===== config.mk =====
export PLATFORM = asap7
export DESIGN_NAME = alu_cmd_dispatcher
export DESIGN_NICKNAME = d
export VERILOG_FILES = /design/src/rtl/alu_cmd_dispatcher.sv
export SDC_FILE = /design/constraint.sdc
export NUM_CORES = 1
export LEC_CHECK = 0
export BUFFER_PORTS_ARGS = -buffer_cell BUFx2_ASAP7_75t_R
export CELL_PAD_IN_SITES_DETAIL_PLACEMENT = 1
export CELL_PAD_IN_SITES_GLOBAL_PLACEMENT = 1
export CORE_ASPECT_RATIO = 0.75
export CORE_UTILIZATION = 50
export CORNER = BC
export CTS_BUF_LIST = BUFx16f_ASAP7_75t_R
export CTS_CLUSTER_SIZE = 8
export DETAILED_ROUTE_END_ITERATION = 8
export GPL_TIMING_DRIVEN = 1
export PLACE_DENSITY_LB_ADDON = 0.1
export SYNTH_ARGS = -nofsm -noshare
export SYNTH_HDL_FRONTEND = slang
export SYNTH_SLANG_ARGS = --single-unit

===== constraint.sdc =====
# times in ps, capacitances in fF
create_clock -name clk -period 580 [get_ports clk]
set_input_delay 87 -clock clk [delete_from_list [all_inputs] [get_ports clk]]
set_output_delay 87 -clock clk [all_outputs]
set_load 3 [all_outputs]

===== src/rtl/alu_cmd_dispatcher.sv =====
// Command FIFO plus single-outstanding issue FSM in front of the cascaded ALU.
// Commands issue in acceptance order. Each one finishes on end_op or on timeout and returns one tagged response.
module alu_cmd_dispatcher #(
    parameter int DATA_WIDTH   = 8,
    parameter int RESULT_WIDTH = 16,
    parameter int DEPTH        = 4,
    parameter int TIMEOUT      = 64
) (
    input  logic                         clk,
    input  logic                         rst,
    input  logic                         cmd_valid,
    output logic                         cmd_ready,
    input  logic [DATA_WIDTH-1:0]        cmd_a,
    input  logic [DATA_WIDTH-1:0]        cmd_b,
    input  logic [2:0]                   cmd_op,
    output logic                         start_op,
    output logic [DATA_WIDTH-1:0]        A,
    output logic [DATA_WIDTH-1:0]        B,
    output logic [2:0]                   op_sel,
    input  logic [RESULT_WIDTH-1:0]      result,
    input  logic                         end_op,
    output logic                         rsp_valid,
    input  logic                         rsp_ready,
    output logic [RESULT_WIDTH-1:0]      rsp_result,
    output logic [2:0]                   rsp_op,
    output logic                         rsp_timeout,
    output logic [$clog2(DEPTH+1)-1:0]   fifo_count,
    output logic                         spurious_end
);

    localparam int AW = $clog2(DEPTH);
    localparam int CW = $clog2(DEPTH+1);
    localparam int TW = $clog2(TIMEOUT);
    localparam int EW = 2*DATA_WIDTH + 3;
    localparam logic [CW-1:0] FULL    = CW'(DEPTH);
    localparam logic [TW-1:0] TO_LAST = TW'(TIMEOUT-2);

    typedef enum logic [1:0] {ST_IDLE, ST_ISSUE, ST_RESP} state_t;

    state_t                  r_state;
    logic [EW-1:0]           r_mem [DEPTH];
    logic [AW-1:0]           r_wr_ptr;
    logic [AW-1:0]           r_rd_ptr;
    logic [CW-1:0]           r_count;
    logic [TW-1:0]           r_tcnt;
    logic                    r_start;
    logic [DATA_WIDTH-1:0]   r_a;
    logic [DATA_WIDTH-1:0]   r_b;
    logic [2:0]              r_op;
    logic                    r_rsp_valid;
    logic [RESULT_WIDTH-1:0] r_rsp_result;
    logic [2:0]              r_rsp_op;
    logic                    r_rsp_timeout;
    logic                    r_spurious;

    logic                    w_push;
    logic                    w_pop;
    logic [EW-1:0]           w_head;
    logic [DATA_WIDTH-1:0]   w_head_a;
    logic [DATA_WIDTH-1:0]   w_head_b;
    logic [2:0]              w_head_op;

    // Readiness depends only on registered occupancy, so a same-cycle pop never frees a slot.
    assign cmd_ready = (r_count < FULL) && !rst;
    assign w_push    = cmd_valid && cmd_ready;
    assign w_pop     = (r_state == ST_IDLE) && (r_count != '0);

    assign w_head    = r_mem[r_rd_ptr];
    assign w_head_op = w_head[EW-1 -: 3];
    assign w_head_a  = w_head[2*DATA_WIDTH-1 -: DATA_WIDTH];
    assign w_head_b  = w_head[DATA_WIDTH-1:0];

    assign start_op     = r_start;
    assign A            = r_a;
    assign B            = r_b;
    assign op_sel       = r_op;
    assign rsp_valid    = r_rsp_valid;
    assign rsp_result   = r_rsp_result;
    assign rsp_op       = r_rsp_op;
    assign rsp_timeout  = r_rsp_timeout;
    assign fifo_count   = r_count;
    assign spurious_end = r_spurious;

    always_ff @(posedge clk) begin
        if (w_push) begin
            r_mem[r_wr_ptr] <= {cmd_op, cmd_a, cmd_b};
        end
    end

    always_ff @(posedge clk or posedge rst) begin
        if (rst) begin
            r_wr_ptr <= '0;
            r_rd_ptr <= '0;
            r_count  <= '0;
        end else begin
            if (w_push) begin
                r_wr_ptr <= r_wr_ptr + AW'(1);
            end
            if (w_pop) begin
                r_rd_ptr <= r_rd_ptr + AW'(1);
            end
            case ({w_push, w_pop})
                2'b10:   r_count <= r_count + CW'(1);
                2'b01:   r_count <= r_count - CW'(1);
                default: r_count <= r_count;
            endcase
        end
    end

    always_ff @(posedge clk or posedge rst) begin
        if (rst) begin
            r_state       <= ST_IDLE;
            r_tcnt        <= '0;
            r_start       <= 1'b0;
            r_a           <= '0;
            r_b           <= '0;
            r_op          <= '0;
            r_rsp_valid   <= 1'b0;
            r_rsp_result  <= '0;
            r_rsp_op      <= '0;
            r_rsp_timeout <= 1'b0;
            r_spurious    <= 1'b0;
        end else begin
            case (r_state)
                ST_IDLE: begin
                    if (end_op) begin
                        r_spurious <= 1'b1;
                    end
                    if (w_pop) begin
                        r_a     <= w_head_a;
                        r_b     <= w_head_b;
                        r_op    <= w_head_op;
                        r_start <= 1'b1;
                        r_tcnt  <= '0;
                        r_state <= ST_ISSUE;
                    end
                end
                ST_ISSUE: begin
                    // end_op is tested first so it wins over a coincident timeout.
                    if (end_op) begin
                        r_rsp_result  <= result;
                        r_rsp_op      <= r_op;
                        r_rsp_timeout <= 1'b0;
                        r_rsp_valid   <= 1'b1;
                        r_start       <= 1'b0;
                        r_state       <= ST_RESP;
                    end else if (r_tcnt == TO_LAST) begin
                        r_rsp_result  <= '0;
                        r_rsp_op      <= r_op;
                        r_rsp_timeout <= 1'b1;
                        r_rsp_valid   <= 1'b1;
                        r_start       <= 1'b0;
                        r_state       <= ST_RESP;
                    end else begin
                        r_tcnt <= r_tcnt + TW'(1);
                    end
                end
                ST_RESP: begin
                    if (end_op) begin
                        r_spurious <= 1'b1;
                    end
                    if (rsp_ready) begin
                        r_rsp_valid <= 1'b0;
                        r_state     <= ST_IDLE;
                    end
                end
                default: r_state <= ST_IDLE;
            endcase
        end
    end

endmodule


==> metrics.md, run 1 <==
| Metric | Value |
|---|---|
| Result of the run | `completed` |
| Max-cap check violation count | `0` |
| RSZ-0062 raised after global routing | `no` |
| Maximum clock path buffer count | `2` |
| Global-route total usage across every layer | `9.09%` |
| Post-synth design cell area | `85.7 sq um` |
| Number of buffers inserted by port buffering | `85` |
| Dpl hpwl | `1110 um` |
| Clock period minus worst slack | `312 ps` |
| Final count of negative-setup-slack endpoints | `0` |
| Width of the die | `17.1 um` |
| Post-Synthesis Mean Instance Area | `0.140 sq um` |
| Hold-fix buffers, CTS | `0` |
| Count of different cell masters after synthesis | `33` |
| Largest net degree at the start of global routing | `57` |
| Number of nets in the layout | `~770` |
| Post CTS Setup Buffer Count | `0` |
| Share of final-layout standard cells stronger than drive strength 1 | `29.6%` |
| Number of hold-slack violations in the final timing report | `0` |
| Ratio of routed vias to standard cells | `6.93` |
| Number of sinks on the clock net | `between 100 and 150` |
| Hold/Removal Path Class | `reg2reg` |
| Endpoint class of the critical path | `output port` |
| Final period utilization | `a little over half` |
| Min setup slack post-route | `between 200 and 300 ps` |
| Die area | `between 200 and 250 sq um` |
| Worst endpoint required time | `493 ps` |
| Global-route wire length before repair | `2700 um` |
| RePlAce Congestion | `roughly 0.54` |
| Worst path arrival time | `225 ps` |
| Placed Area | `93.2 sq um` |
| TritonCTS Buffers | `17` |
| Grt ovf | `0` |
| Fillers | `around 1,200` |
| Clock insertion delay at the later pin of the skew report | `47 ps` |
| Proportion of synthesized chip area in sequential cells | `51.1%` |
| M3 routed wirelength | `813 um` |
| M2 Wirelength | `between 600 and 700 um` |
| Count of yosys warnings during synthesis | `1` |
| Detailed-route wire length per cell | `2.00 um` |
| Quantity of gates resized following cts | `0` |
| Total routed wirelength | `1660 um` |
| Final instance area | `100 sq um` |
| Critical Setup Path Class | `in2out` |
| Synth area leader | `DFFHQNx1_ASAP7_75t_R` |
| Crit Path Max Fanout | `between 50 and 60` |
| Fmax | `3200 MHz` |
| Library cell used as clock root buffer | `BUFx16f_ASAP7_75t_R` |
| CP startpoint kind | `input port` |
| Worst slack at placement | `260 ps` |
| Measured slew at the worst slew-check pin | `273 ps` |
| Std-Cell Rows | `41` |
| Sum Neg Setup Slack | `0 ps` |
| Count of inserted antenna diode cells | `0` |
| H-Tree Level Count | `4` |
| DRC viols | `0` |
| Fin. max-slew vios | `0` |
| Peak supply drop | `6940 uV` |
| M4 Wirelength | `120 um` |
| Chip Height | `13.3 um` |
| Worst hold slack | `39.2 ps` |
| Syn Inst Count | `about 600` |
| Boundary Pins | `86` |
| Vias after detailed routing | `roughly 5,700` |
| Vias in the first global route | `5,547` |
| Fraction of post-synthesis cell area in the top cell type by area | `25.9%` |
| Flop and latch count out of synthesis | `133` |
| Initial DRT Pass Iterations | `4` |
| TritonCTS clock tree | `built` |
| Skew final | `5.11 ps` |
| Starting density of the core | `51.4%` |
| Power density cells | `a little over 20,000 nW/um^2` |
| Clock-pin slew of the registers on the worst-case setup and hold paths | `roughly 8.6 ps` |
| Multi-input gate area | `33.9 sq um` |
| DR iter-0 viols | `93` |
| Area taken by flip-flops and latches | `43.8 sq um` |
| Number of nets with antenna violations after routing | `0` |
| Layout Area Growth over Synthesis | `16.7%` |
| Area contributors post-synth | `DFFHQNx1_ASAP7_75t_R (26%), DFFASRHQNx1_ASAP7_75t_R (25%), AO21x1_ASAP7_75t_R (6.0%)` |
| Pleak | `53.6 nW` |
| Most common cell after layout, fill and taps aside | `INVx1_ASAP7_75t_R` |
| Commonest non-fill, non-tap cells in the layout | `INVx1_ASAP7_75t_R (95), BUFx2_ASAP7_75t_R (85), DFFHQNx1_ASAP7_75t_R (76), NAND2x1_ASAP7_75t_R (59), AO21x1_ASAP7_75t_R (59)` |
| Slew HR | `14.8%` |
| Core area | `167 sq um` |
## Yosys cell counts
| master | count |
|---|---|
| INVx1_ASAP7_75t_R | 93 |
| DFFHQNx1_ASAP7_75t_R | 76 |
| AO21x1_ASAP7_75t_R | 59 |
| NAND2x1_ASAP7_75t_R | 59 |
| DFFASRHQNx1_ASAP7_75t_R | 57 |
| NOR2x1_ASAP7_75t_R | 57 |
| OA211x2_ASAP7_75t_R | 42 |
| OA21x2_ASAP7_75t_R | 40 |
| BUFx2_ASAP7_75t_R | 26 |
| OR3x1_ASAP7_75t_R | 24 |
| AO32x1_ASAP7_75t_R | 17 |
| AND2x2_ASAP7_75t_R | 8 |
| BUFx3_ASAP7_75t_R | 8 |
| XNOR2x2_ASAP7_75t_R | 7 |
| BUFx6f_ASAP7_75t_R | 6 |
| AND5x1_ASAP7_75t_R | 4 |
| AOI21x1_ASAP7_75t_R | 4 |
| AND3x1_ASAP7_75t_R | 3 |
| AND4x1_ASAP7_75t_R | 3 |
| NOR3x1_ASAP7_75t_R | 3 |
| INVx2_ASAP7_75t_R | 2 |
| OAI21x1_ASAP7_75t_R | 2 |
| OR4x1_ASAP7_75t_R | 2 |
| OR5x1_ASAP7_75t_R | 2 |
| AND3x2_ASAP7_75t_R | 1 |
| AO211x2_ASAP7_75t_R | 1 |
| AOI211x1_ASAP7_75t_R | 1 |
| AOI22x1_ASAP7_75t_R | 1 |
| BUFx12f_ASAP7_75t_R | 1 |
| BUFx4f_ASAP7_75t_R | 1 |
| OA31x2_ASAP7_75t_R | 1 |
| TIEHIx1_ASAP7_75t_R | 1 |
| XOR2x2_ASAP7_75t_R | 1 |
## where the power goes
part           switching [W]  total, W  internal [W]  leakage (nW)
clock network       0.000162  0.000468      0.000305          6.67
logic               0.000380  0.000815      0.000435          28.7
registers           0.000137  0.000771      0.000635          18.2
total               0.000679   0.00205       0.00137          53.6
## area by class of cell
type | instances | area share [%]
sequential | 133 | 43.7
multi-input combinational | 342 | 33.9
timing repair buffer | 88 | 6.45
clock buffer | 19 | 6.09
inverter | 95 | 4.18
tie | 57 | 2.49
tap | 82 | 2.39
clock inverter | 13 | 0.801
## metal layers
layer	share of wire [%]	up-vias	track usage [%]
M1	-	2204	-
M2	40	3202	20.5
M3	49	261	18.3
M4	7.2	76	2.71
M5	3.4	0	3.04
M6	0	0	0
M7	0	-	0
## critical path: stages
cell	delay (ps)
BUFx2_ASAP7_75t_R	14
INVx2_ASAP7_75t_R	18
BUFx3_ASAP7_75t_R	51
AND2x2_ASAP7_75t_R	28
BUFx2_ASAP7_75t_R	17
## metrics by stage
step	total power, W	util (%)	cells
after global placement	0.00158	55.9	797
final	0.00205	60.0	829
after CTS	0.00206	60.0	829
after detailed placement	0.00160	55.9	797
after global routing	0.00212	60.0	829
after floorplan	0.00148	-	669
## kinds of logic after synthesis
| group | synth area share (%) |
|---|---|
| AO/OA/AOI/OAI | 20.5 |
| AND/OR/NAND/NOR | 17.5 |
| buffers and inverters | 9.37 |
| flip-flops | 51.1 |
| XOR/XNOR | 1.50 |
| other | 0.0510 |
## path summary, 6_finish.rpt
| path | cells after the start | end | startpoint | slack, ps |
|---|---|---|---|---|
| hold / removal | 1 | rsp_op[1]$_DFFE_PP0P_ | rsp_op[1]$_DFFE_PP0P_ | 39 |
| max in group asynchronous | 3 | B[2]$_DFFE_PP0P_ | rst | 445 |
| setup reg to reg | 5 | A[0]$_DFFE_PP0P_ | r_rd_ptr[1]$_DFFE_PP0P_ | 289 |
| hold reg to reg | 1 | rsp_op[1]$_DFFE_PP0P_ | rsp_op[1]$_DFFE_PP0P_ | 39 |
| min in group asynchronous | 2 | A[1]$_DFFE_PP0P_ | rst | 49 |
| setup / recovery | 5 | cmd_ready | rst | 268 |
## registers in the layout, summed over array words and instances (netlist names)
register / count
rsp_result: 16
B: 8
spurious_end: 1
r_mem: 76
A: 8
op_sel: 3
r_wr_ptr: 2
r_rd_ptr: 2
r_state: 2
start_op: 1
rsp_valid: 1
rsp_op: 3
rsp_timeout: 1
r_tcnt: 6
fifo_count: 3
Power figures use the tool's default switching activity.
==> run 2: changes to the inputs <==
- ABC_AREA: unset -> 1
- CORE_UTILIZATION: 50 -> 47
- clock period: 580 -> 317 ps (I/O delays scaled with it)
==> metrics.md, run 2 <==
| Metric | Value |
|---|---|
| Endpoint class of the critical path | `flip-flop` |
| Core area | `193 sq um (+16%)` |
| Critical Setup Path Class | `reg2reg` |
| Fmax | `4480 MHz` |
| Hold-fix buffers, CTS | `0 (unchanged)` |
| Total placed cells including tap cells | `897 (+13%)` |
| Largest net degree at the start of global routing | `58 (+1.8%)` |
| TritonCTS clock tree | `built` |
| Quantity of gates resized following cts | `0 (unchanged)` |
| Worst R2R End | `r_mem[3][13]$_DFFE_PP_` |
| Hold/Removal Path Class | `in2reg` |
| Area share of fa/ha/maj cells after synthesis | `0% (unchanged)` |
| CP startpoint kind | `flip-flop` |
| Synth area leader | `DFFHQNx1_ASAP7_75t_R` |
| Count of inserted antenna diode cells | `0 (unchanged)` |
| Clock insertion delay at the later pin of the skew report | `47 ps (about the same)` |
| TritonCTS Buffers | `17 (unchanged)` |
| Number of hold-slack violations in the final timing report | `0 (unchanged)` |
| Fraction of post-synthesis cell area in the top cell type by area | `23.7% (-2.2 points)` |
| Max-cap check violation count | `0 (unchanged)` |
| Global-route total usage across every layer | `8.37% (-0.72 points)` |
| Number of nets with antenna violations after routing | `0 (unchanged)` |
| RSZ-0062 raised after global routing | `no` |
| Crit path launch | `fifo_count[2]$_DFFE_PP0P_` |
| Dpl hpwl | `1170 um (+5.7%)` |
| Global-route wire length before repair | `2810 um (+4.2%)` |
| Crit Path Max Fanout | `38 (-25%)` |
| Power density cells | `34,800 nW/um^2 (+70%)` |
| Die area | `260 sq um (+14%)` |
| Worst hold slack | `18.2 ps (-21.0 ps)` |
| Async set-or-reset flop fraction in the synthesized netlist | `42.9% (unchanged)` |
| Post-synthesis share of cell area spent on and, or, nand and nor gates | `21.2% (+3.7 points)` |
| Largest Register | `r_mem` |
| Library cell used as clock root buffer | `BUFx16f_ASAP7_75t_R` |
| Worst endpoint required time | `348 ps (-145 ps)` |
| Sum Neg Setup Slack | `0 ps (unchanged)` |
| RePlAce Congestion | `0.530 (-1.0%)` |
| Number of buffers and inverters on the critical path | `2 (-2)` |
| Share of final-layout standard cells stronger than drive strength 1 | `21.5% (-8.1 points)` |
| Fin. max-slew vios | `0 (unchanged)` |
| Boundary Pins | `86 (unchanged)` |
| Area contributors post-synth | `DFFHQNx1_ASAP7_75t_R (24%), DFFASRHQNx1_ASAP7_75t_R (23%), NOR2x1_ASAP7_75t_R (12%)` |
| Share of the synthesized netlist area taken by xor and xnor gates | `1.03% (-0.47 points)` |
| Vias in the first global route | `6,000 (+8.2%)` |
| Result of the run | `completed` |
| Master of the slowest instance on the critical path | `DFFASRHQNx1_ASAP7_75t_R` |
| Starting density of the core | `48.5% (-2.9 points)` |
| Length in cells of the worst reg-to-reg path | `7 (+2)` |
| Post-Synthesis Mean Instance Area | `0.135 sq um (-3.8%)` |
| Initial DRT Pass Iterations | `2 (-2)` |
| H-Tree Level Count | `4 (unchanged)` |
| Chip Height | `14.2 um (+6.6%)` |
| Flop and latch count out of synthesis | `133 (unchanged)` |
| Post-synth design cell area | `93.6 sq um (+9.2%)` |
| Number of nets in the layout | `868 (+12%)` |
| Combinational family with the most area after synthesis | `compound AO/OA/AOI/OAI gates` |
| Syn Inst Count | `696 (+14%)` |
| Clock-pin slew of the registers on the worst-case setup and hold paths | `9 ps (about the same)` |
| Slew HR | `30.3% (+16 points)` |
| Number of buffers inserted by port buffering | `85 (unchanged)` |
| Leading post-synthesis cells by instance count | `NOR2x1_ASAP7_75t_R (125), INVx1_ASAP7_75t_R (101), AOI21x1_ASAP7_75t_R (84)` |
| Dominant cell by count in the synthesized netlist | `NOR2x1_ASAP7_75t_R` |
| Biggest cell delay along the critical path | `54 ps (+3 ps)` |
| Measured slew at the worst slew-check pin | `223 ps (-49.8 ps)` |
| Commonest non-fill, non-tap cells in the layout | `NOR2x1_ASAP7_75t_R (125), INVx1_ASAP7_75t_R (101), BUFx2_ASAP7_75t_R (85), AOI21x1_ASAP7_75t_R (84), DFFHQNx1_ASAP7_75t_R (76)` |
| Post CTS Setup Buffer Count | `0 (unchanged)` |
| Final std cells w/o fill | `929 (+12%)` |
| CP endpoint | `r_mem[3][13]$_DFFE_PP_` |
| Skew final | `4.72 ps (-0.389 ps)` |
| Final count of negative-setup-slack endpoints | `0 (unchanged)` |
| Vias after detailed routing | `5,902 (+2.8%)` |
| Largest register FFs | `76 (unchanged)` |
| Layout Area Growth over Synthesis | `16.0%` |
| Number of sinks on the clock net | `133 (unchanged)` |
| Instance count on the critical path | `7 (+2)` |
| Maximum clock path buffer count | `2 (unchanged)` |
| DR iter-0 viols | `100 (+7.5%)` |
| Most common cell after layout, fill and taps aside | `NOR2x1_ASAP7_75t_R` |
| Detailed-route wire length per cell | `1.82 um (-9.0%)` |
| Count of different cell masters after synthesis | `24 (-27%)` |
| Share of the synthesized area in compound gates (AO/OA/AOI/OAI) | `21.9% (+1.3 points)` |
| Width of the die | `18.3 um (+6.9%)` |
| Std-Cell Rows | `44 (+7.3%)` |
| Clock period minus worst slack | `223 ps` |
| R2r setup slk | `94 ps (-195 ps)` |
| DRC viols | `0 (unchanged)` |
| Pleak | `56.1 nW (+4.5%)` |
| Proportion of synthesized chip area in sequential cells | `46.7% (-4.3 points)` |
| Startpoint of the most critical register-to-register path | `fifo_count[2]$_DFFE_PP0P_` |
| Total routed wirelength | `1690 um (+2.0%)` |
| CP delay by family, top | `simple AND/OR/NAND/NOR gates` |
| Peak supply drop | `11,300 uV (+62%)` |
| Worst path arrival time | `255 ps (+29 ps)` |
| Dominant register cell in the synthesized netlist | `DFFHQNx1_ASAP7_75t_R` |
| Critical-path cell list | `INVx3, NOR2x2, NAND2x2, OR3x1, BUFx3, NOR2x1, AOI21x1` |
| Final period utilization | `70.4%` |
| Grt ovf | `0 (unchanged)` |
| Ratio of routed vias to standard cells | `6.35 (-8.3%)` |
| Count of yosys warnings during synthesis | `1 (unchanged)` |
==> run 2: cell types whose count changed after synthesis, sizes merged, moves of 6 or more <==
cell and delta:
AND2 +21, XNOR2 -6, OAI21 +28, AOI21 +80, INV +7, NOR2 +70
AO32 -17, OA21 -26, OR3 -20, OA211 -42
==> run 2: cells by family after synthesis <==
family	after synthesis
compound gates	193
xor+xnor	6
buf+inv	139
flops	133
other cells	1
simple gates	224
==> run 2: power by group <==
group	switching [W]	internal, W	leakage, nW
clock	0.000314	0.000563	6.82
combinational	0.000854	0.000663	31.9
sequential	0.000242	0.00115	17.4
==> run 2: per-layer routing <==
layer | vias to the layer above | GRT usage (%) | routed length (um)
M1 | 2367 | - | -
M2 | 3264 | 18.6 | 718
M3 | 202 | 16.9 | 828
M4 | 69 | 2.53 | 83
M5 | 0 | 2.74 | 63
M6 | 0 | 0 | 0
M7 | - | 0 | 0
==> run 2: worst register-to-register path, stage by stage (launching register included) <==
cell                     delay [ps]
DFFASRHQNx1_ASAP7_75t_R          54
INVx3_ASAP7_75t_R                13
NOR2x2_ASAP7_75t_R               11
NAND2x2_ASAP7_75t_R              16
OR3x1_ASAP7_75t_R                15
BUFx3_ASAP7_75t_R                44
NOR2x1_ASAP7_75t_R               42
AOI21x1_ASAP7_75t_R              13
==> run 2: worst min-delay path by stage <==
stage / startpoint / endpoint / slack (ps) / cells after the start
2_1_floorplan: r_mem[0][8]$_DFFE_PP_ / r_mem[0][8]$_DFFE_PP_ / 35 / 1
3_3_place_gp: r_mem[1][16]$_DFFE_PP_ / r_mem[1][16]$_DFFE_PP_ / 36 / 1
3_5_place_dp: r_mem[0][4]$_DFFE_PP_ / r_mem[0][4]$_DFFE_PP_ / 36 / 1
4_1_cts: end_op / spurious_end$_DFFE_PP0P_ / 16 / 2
5_1_grt: end_op / spurious_end$_DFFE_PP0P_ / 18 / 2
6_report: end_op / spurious_end$_DFFE_PP0P_ / 18 / 2
==> run 2: area by class of cell <==
cell class / instances / area, sq um
repair buffers: 94 / 6.98
multi-input cells: 423 / 41.3
inverters: 102 / 4.51
fillers: 1400 / 84.5
flip-flops and latches: 133 / 43.8
tie cells: 57 / 2.49
clock inverters: 13 / 0.933
clock buffers: 19 / 6.09
well taps: 88 / 2.57
==> run 2: through the flow <==
step	util, %	setup WS, ps	total power (W)	area, sq um
finish	56.2	93.7	0.00378	109
global route	56.2	91.0	0.00392	109
CTS	56.2	99.8	0.00381	109
detailed placement	52.6	105	0.00294	102
global placement	52.6	110	0.00290	102
floorplan	-	135	0.00269	96.1
==> run 3: changes to the inputs <==
- CORE_UTILIZATION: 47 -> 42
- clock period: 317 -> 190 ps (I/O delays scaled with it)
==> metrics.md, run 3 (same netlist as run 2, synthesis figures left out) <==
| Metric | Value |
|---|---|
| Clock-pin slew of the registers on the worst-case setup and hold paths | `10 ps (about the same)` |
| Chip Height | `14.9 um (+5.0%)` |
| Vias in the first global route | `6,239 (+4.0%)` |
| TritonCTS Buffers | `17 (unchanged)` |
| Number of nets with antenna violations after routing | `0 (unchanged)` |
| Dpl hpwl | `1290 um (+10%)` |
| Grt ovf | `0 (unchanged)` |
| Final instance area | `112 sq um (+3.1%)` |
| Cell-internal power | `0.00402 W (+69%)` |
| Fin. max-slew vios | `0 (unchanged)` |
| Worst path arrival time | `215 ps (-40 ps)` |
| H-Tree Level Count | `4 (unchanged)` |
| Detailed-route wire length per cell | `1.83 um (+0.45%)` |
| Worst endpoint required time | `222 ps (-127 ps)` |
| Global-route total usage across every layer | `7.82% (-0.55 points)` |
| Die area | `287 sq um (+10%)` |
| Result of the run | `completed` |
| RSZ-0062 raised after global routing | `no` |
| Number of hold-slack violations in the final timing report | `0 (unchanged)` |
| Final std cells w/o fill | `962 (+3.6%)` |
| Starting density of the core | `43.0% (-5.5 points)` |
| Switching share of power | `37.2% (about the same)` |
| Pleak | `59.6 nW (+6.4%)` |
| Number of buffers and inverters on the critical path | `2 (unchanged)` |
| Width of the die | `19.2 um (+5.2%)` |
| Commonest non-fill, non-tap cells in the layout | `NOR2x1_ASAP7_75t_R (125), INVx1_ASAP7_75t_R (101), BUFx2_ASAP7_75t_R (96), AOI21x1_ASAP7_75t_R (84), DFFHQNx1_ASAP7_75t_R (76)` |
| CP startpoint kind | `flip-flop` |
| Worst hold slack | `1.24 ps (-16.9 ps)` |
| Global-route wire length before repair | `2900 um (+3.1%)` |
| Power density cells | `57,100 nW/um^2 (+64%)` |
| Part of the power in the clock network | `22.9% (-0.3 points)` |
| RePlAce Congestion | `0.530 (about the same)` |
| Max-cap check violation count | `0 (unchanged)` |
| Placed Area | `104 sq um (+2.4%)` |
| DR iter-0 viols | `98 (-2.0%)` |
| Initial DRT Pass Iterations | `2 (unchanged)` |
| Fmax | `5470 MHz (+22%)` |
| Number of sinks on the clock net | `133 (unchanged)` |
| Endpoint class of the critical path | `flip-flop` |
| Final period utilization | `96.3% (+26 points)` |
| Sum Neg Setup Slack | `0 ps (unchanged)` |
| Layout Area Growth over Synthesis | `19.6%` |
| CP delay by family, top | `simple AND/OR/NAND/NOR gates` |
| Ratio of routed vias to standard cells | `6.23 (-2.0%)` |
| Largest Register | `r_mem` |
| Master of the slowest instance on the critical path | `DFFASRHQNx1_ASAP7_75t_R` |
| Hold/Removal Path Class | `in2reg` |
| Number of nets in the layout | `895 (+3.1%)` |
| Std-Cell Rows | `47 (+6.8%)` |
| Total placed cells including tap cells | `919 (+2.5%)` |
| Skew final | `4.17 ps (-0.544 ps)` |
| Boundary Pins | `86 (unchanged)` |
| Largest net degree at the start of global routing | `41 (-29%)` |
| Sequential share of power | `36.1% (-0.6 points)` |
| DRC viols | `0 (unchanged)` |
| Total routed wirelength | `1760 um (+4.0%)` |
| Peak supply drop | `17,200 uV (+52%)` |
| Crit Path Max Fanout | `22 (-42%)` |
| Clock period minus worst slack | `183 ps (-40.4 ps)` |
| Critical Setup Path Class | `reg2reg` |
| Fillers | `1,496 (+6.9%)` |
| Slew HR | `80.1% (+50 points)` |
| Maximum clock path buffer count | `2 (unchanged)` |
| Number of buffers inserted by port buffering | `85 (unchanged)` |
| Measured slew at the worst slew-check pin | `63.8 ps (-159 ps)` |
| Largest register FFs | `76 (unchanged)` |
| Vias after detailed routing | `5,990 (+1.5%)` |
| Post CTS Setup Buffer Count | `0 (unchanged)` |
| Most common cell after layout, fill and taps aside | `NOR2x1_ASAP7_75t_R` |
| Share of final-layout standard cells stronger than drive strength 1 | `24.0% (+2.4 points)` |
| TritonCTS clock tree | `built` |
| Power dissipated by switching net loads | `0.00238 W (+69%)` |
| Biggest cell delay along the critical path | `48 ps (-6 ps)` |
| Clock insertion delay at the later pin of the skew report | `46 ps (about the same)` |
| Final count of negative-setup-slack endpoints | `0 (unchanged)` |
| Core area | `218 sq um (+13%)` |
| Critical-path cell list | `INVx3, NOR2x2, NAND2x2, OR3x1, BUFx6f, NOR2x1, AOI21x1` |
| Post-layout utilization of the core | `51.4% (-4.8 points)` |
| Combinational power share | `41.0% (+0.9 points)` |
| Library cell used as clock root buffer | `BUFx16f_ASAP7_75t_R` |
| Count of inserted antenna diode cells | `0 (unchanged)` |
==> run 3: cell count changes in the layout (fill, tap and decap cells not counted), sizes merged <==
cell / before / now
BUF: 113 / 140
INV: 115 / 114
CKINVDC: 0 / 1
==> run 3: final cells by class <==
| class | instances | area [sq um] | area share [%] |
|---|---|---|---|
| flip-flops and latches | 133 | 43.8 | 39.1 |
| multi-input cells | 423 | 41.3 | 36.8 |
| repair buffers | 121 | 10.0 | 8.93 |
| clock buffers | 19 | 6.09 | 5.44 |
| inverters | 102 | 4.51 | 4.02 |
| well taps | 94 | 2.74 | 2.45 |
| tie cells | 57 | 2.49 | 2.23 |
| clock inverters | 13 | 1.15 | 1.03 |
==> run 3: metal layers <==
| layer | global-route usage (%) | wire length, um |
|---|---|---|
| M7 | 0 | 0 |
| M6 | 0 | 0 |
| M5 | 2.10 | 52 |
| M4 | 2.72 | 102 |
| M3 | 15.8 | 861 |
| M2 | 17.5 | 745 |
==> run 3: final timing paths <==
path / start / endpoint / slack [ps] / depth (start not counted)
max in group asynchronous: rst / B[7]$_DFFE_PP0P_ / 129 / 4
worst max register to register: fifo_count[2]$_DFFE_PP0P_ / r_mem[0][7]$_DFFE_PP_ / 7 / 7
worst min-delay path: cmd_a[5] / r_mem[0][13]$_DFFE_PP_ / 1 / 3
worst min register to register: r_mem[0][8]$_DFFE_PP_ / r_mem[0][8]$_DFFE_PP_ / 36 / 1
min in group asynchronous: rst / r_state[1]$_DFFE_PP0P_ / 6 / 3
worst max-delay path: fifo_count[2]$_DFFE_PP0P_ / r_mem[0][7]$_DFFE_PP_ / 7 / 7
==> run 3: per-stage QoR <==
step	power, W	setup WS [ps]
floorplan	0.00449	7.73
global placement	0.00494	14.8
detailed placement	0.00499	11.7
CTS	0.00646	8.02
global route	0.00663	1.01
finish	0.00640	7.08
==> run 3: worst register-to-register path: cells and delay by family (launching register included) <==
kind	cells	stage delay, ps
buf+inv	2	35
simple gates	4	74
flops	1	48
compound gates	1	11
==> run 3: timing repair <==
action | in CTS | in global routing
hold buffers | 11 | 0
endpoints found under the hold margin | 28 | 0
gates resized for setup | 0 | 0
==> run 3: power by group through the flow <==
stage                     clock, W  sequential (W)  combinational (W)
after floorplan                  0         0.00230            0.00220
after global placement           0         0.00233            0.00261
after detailed placement         0         0.00234            0.00265
after CTS                  0.00148         0.00232            0.00266
after global routing       0.00151         0.00235            0.00277
final                      0.00146         0.00231            0.00262
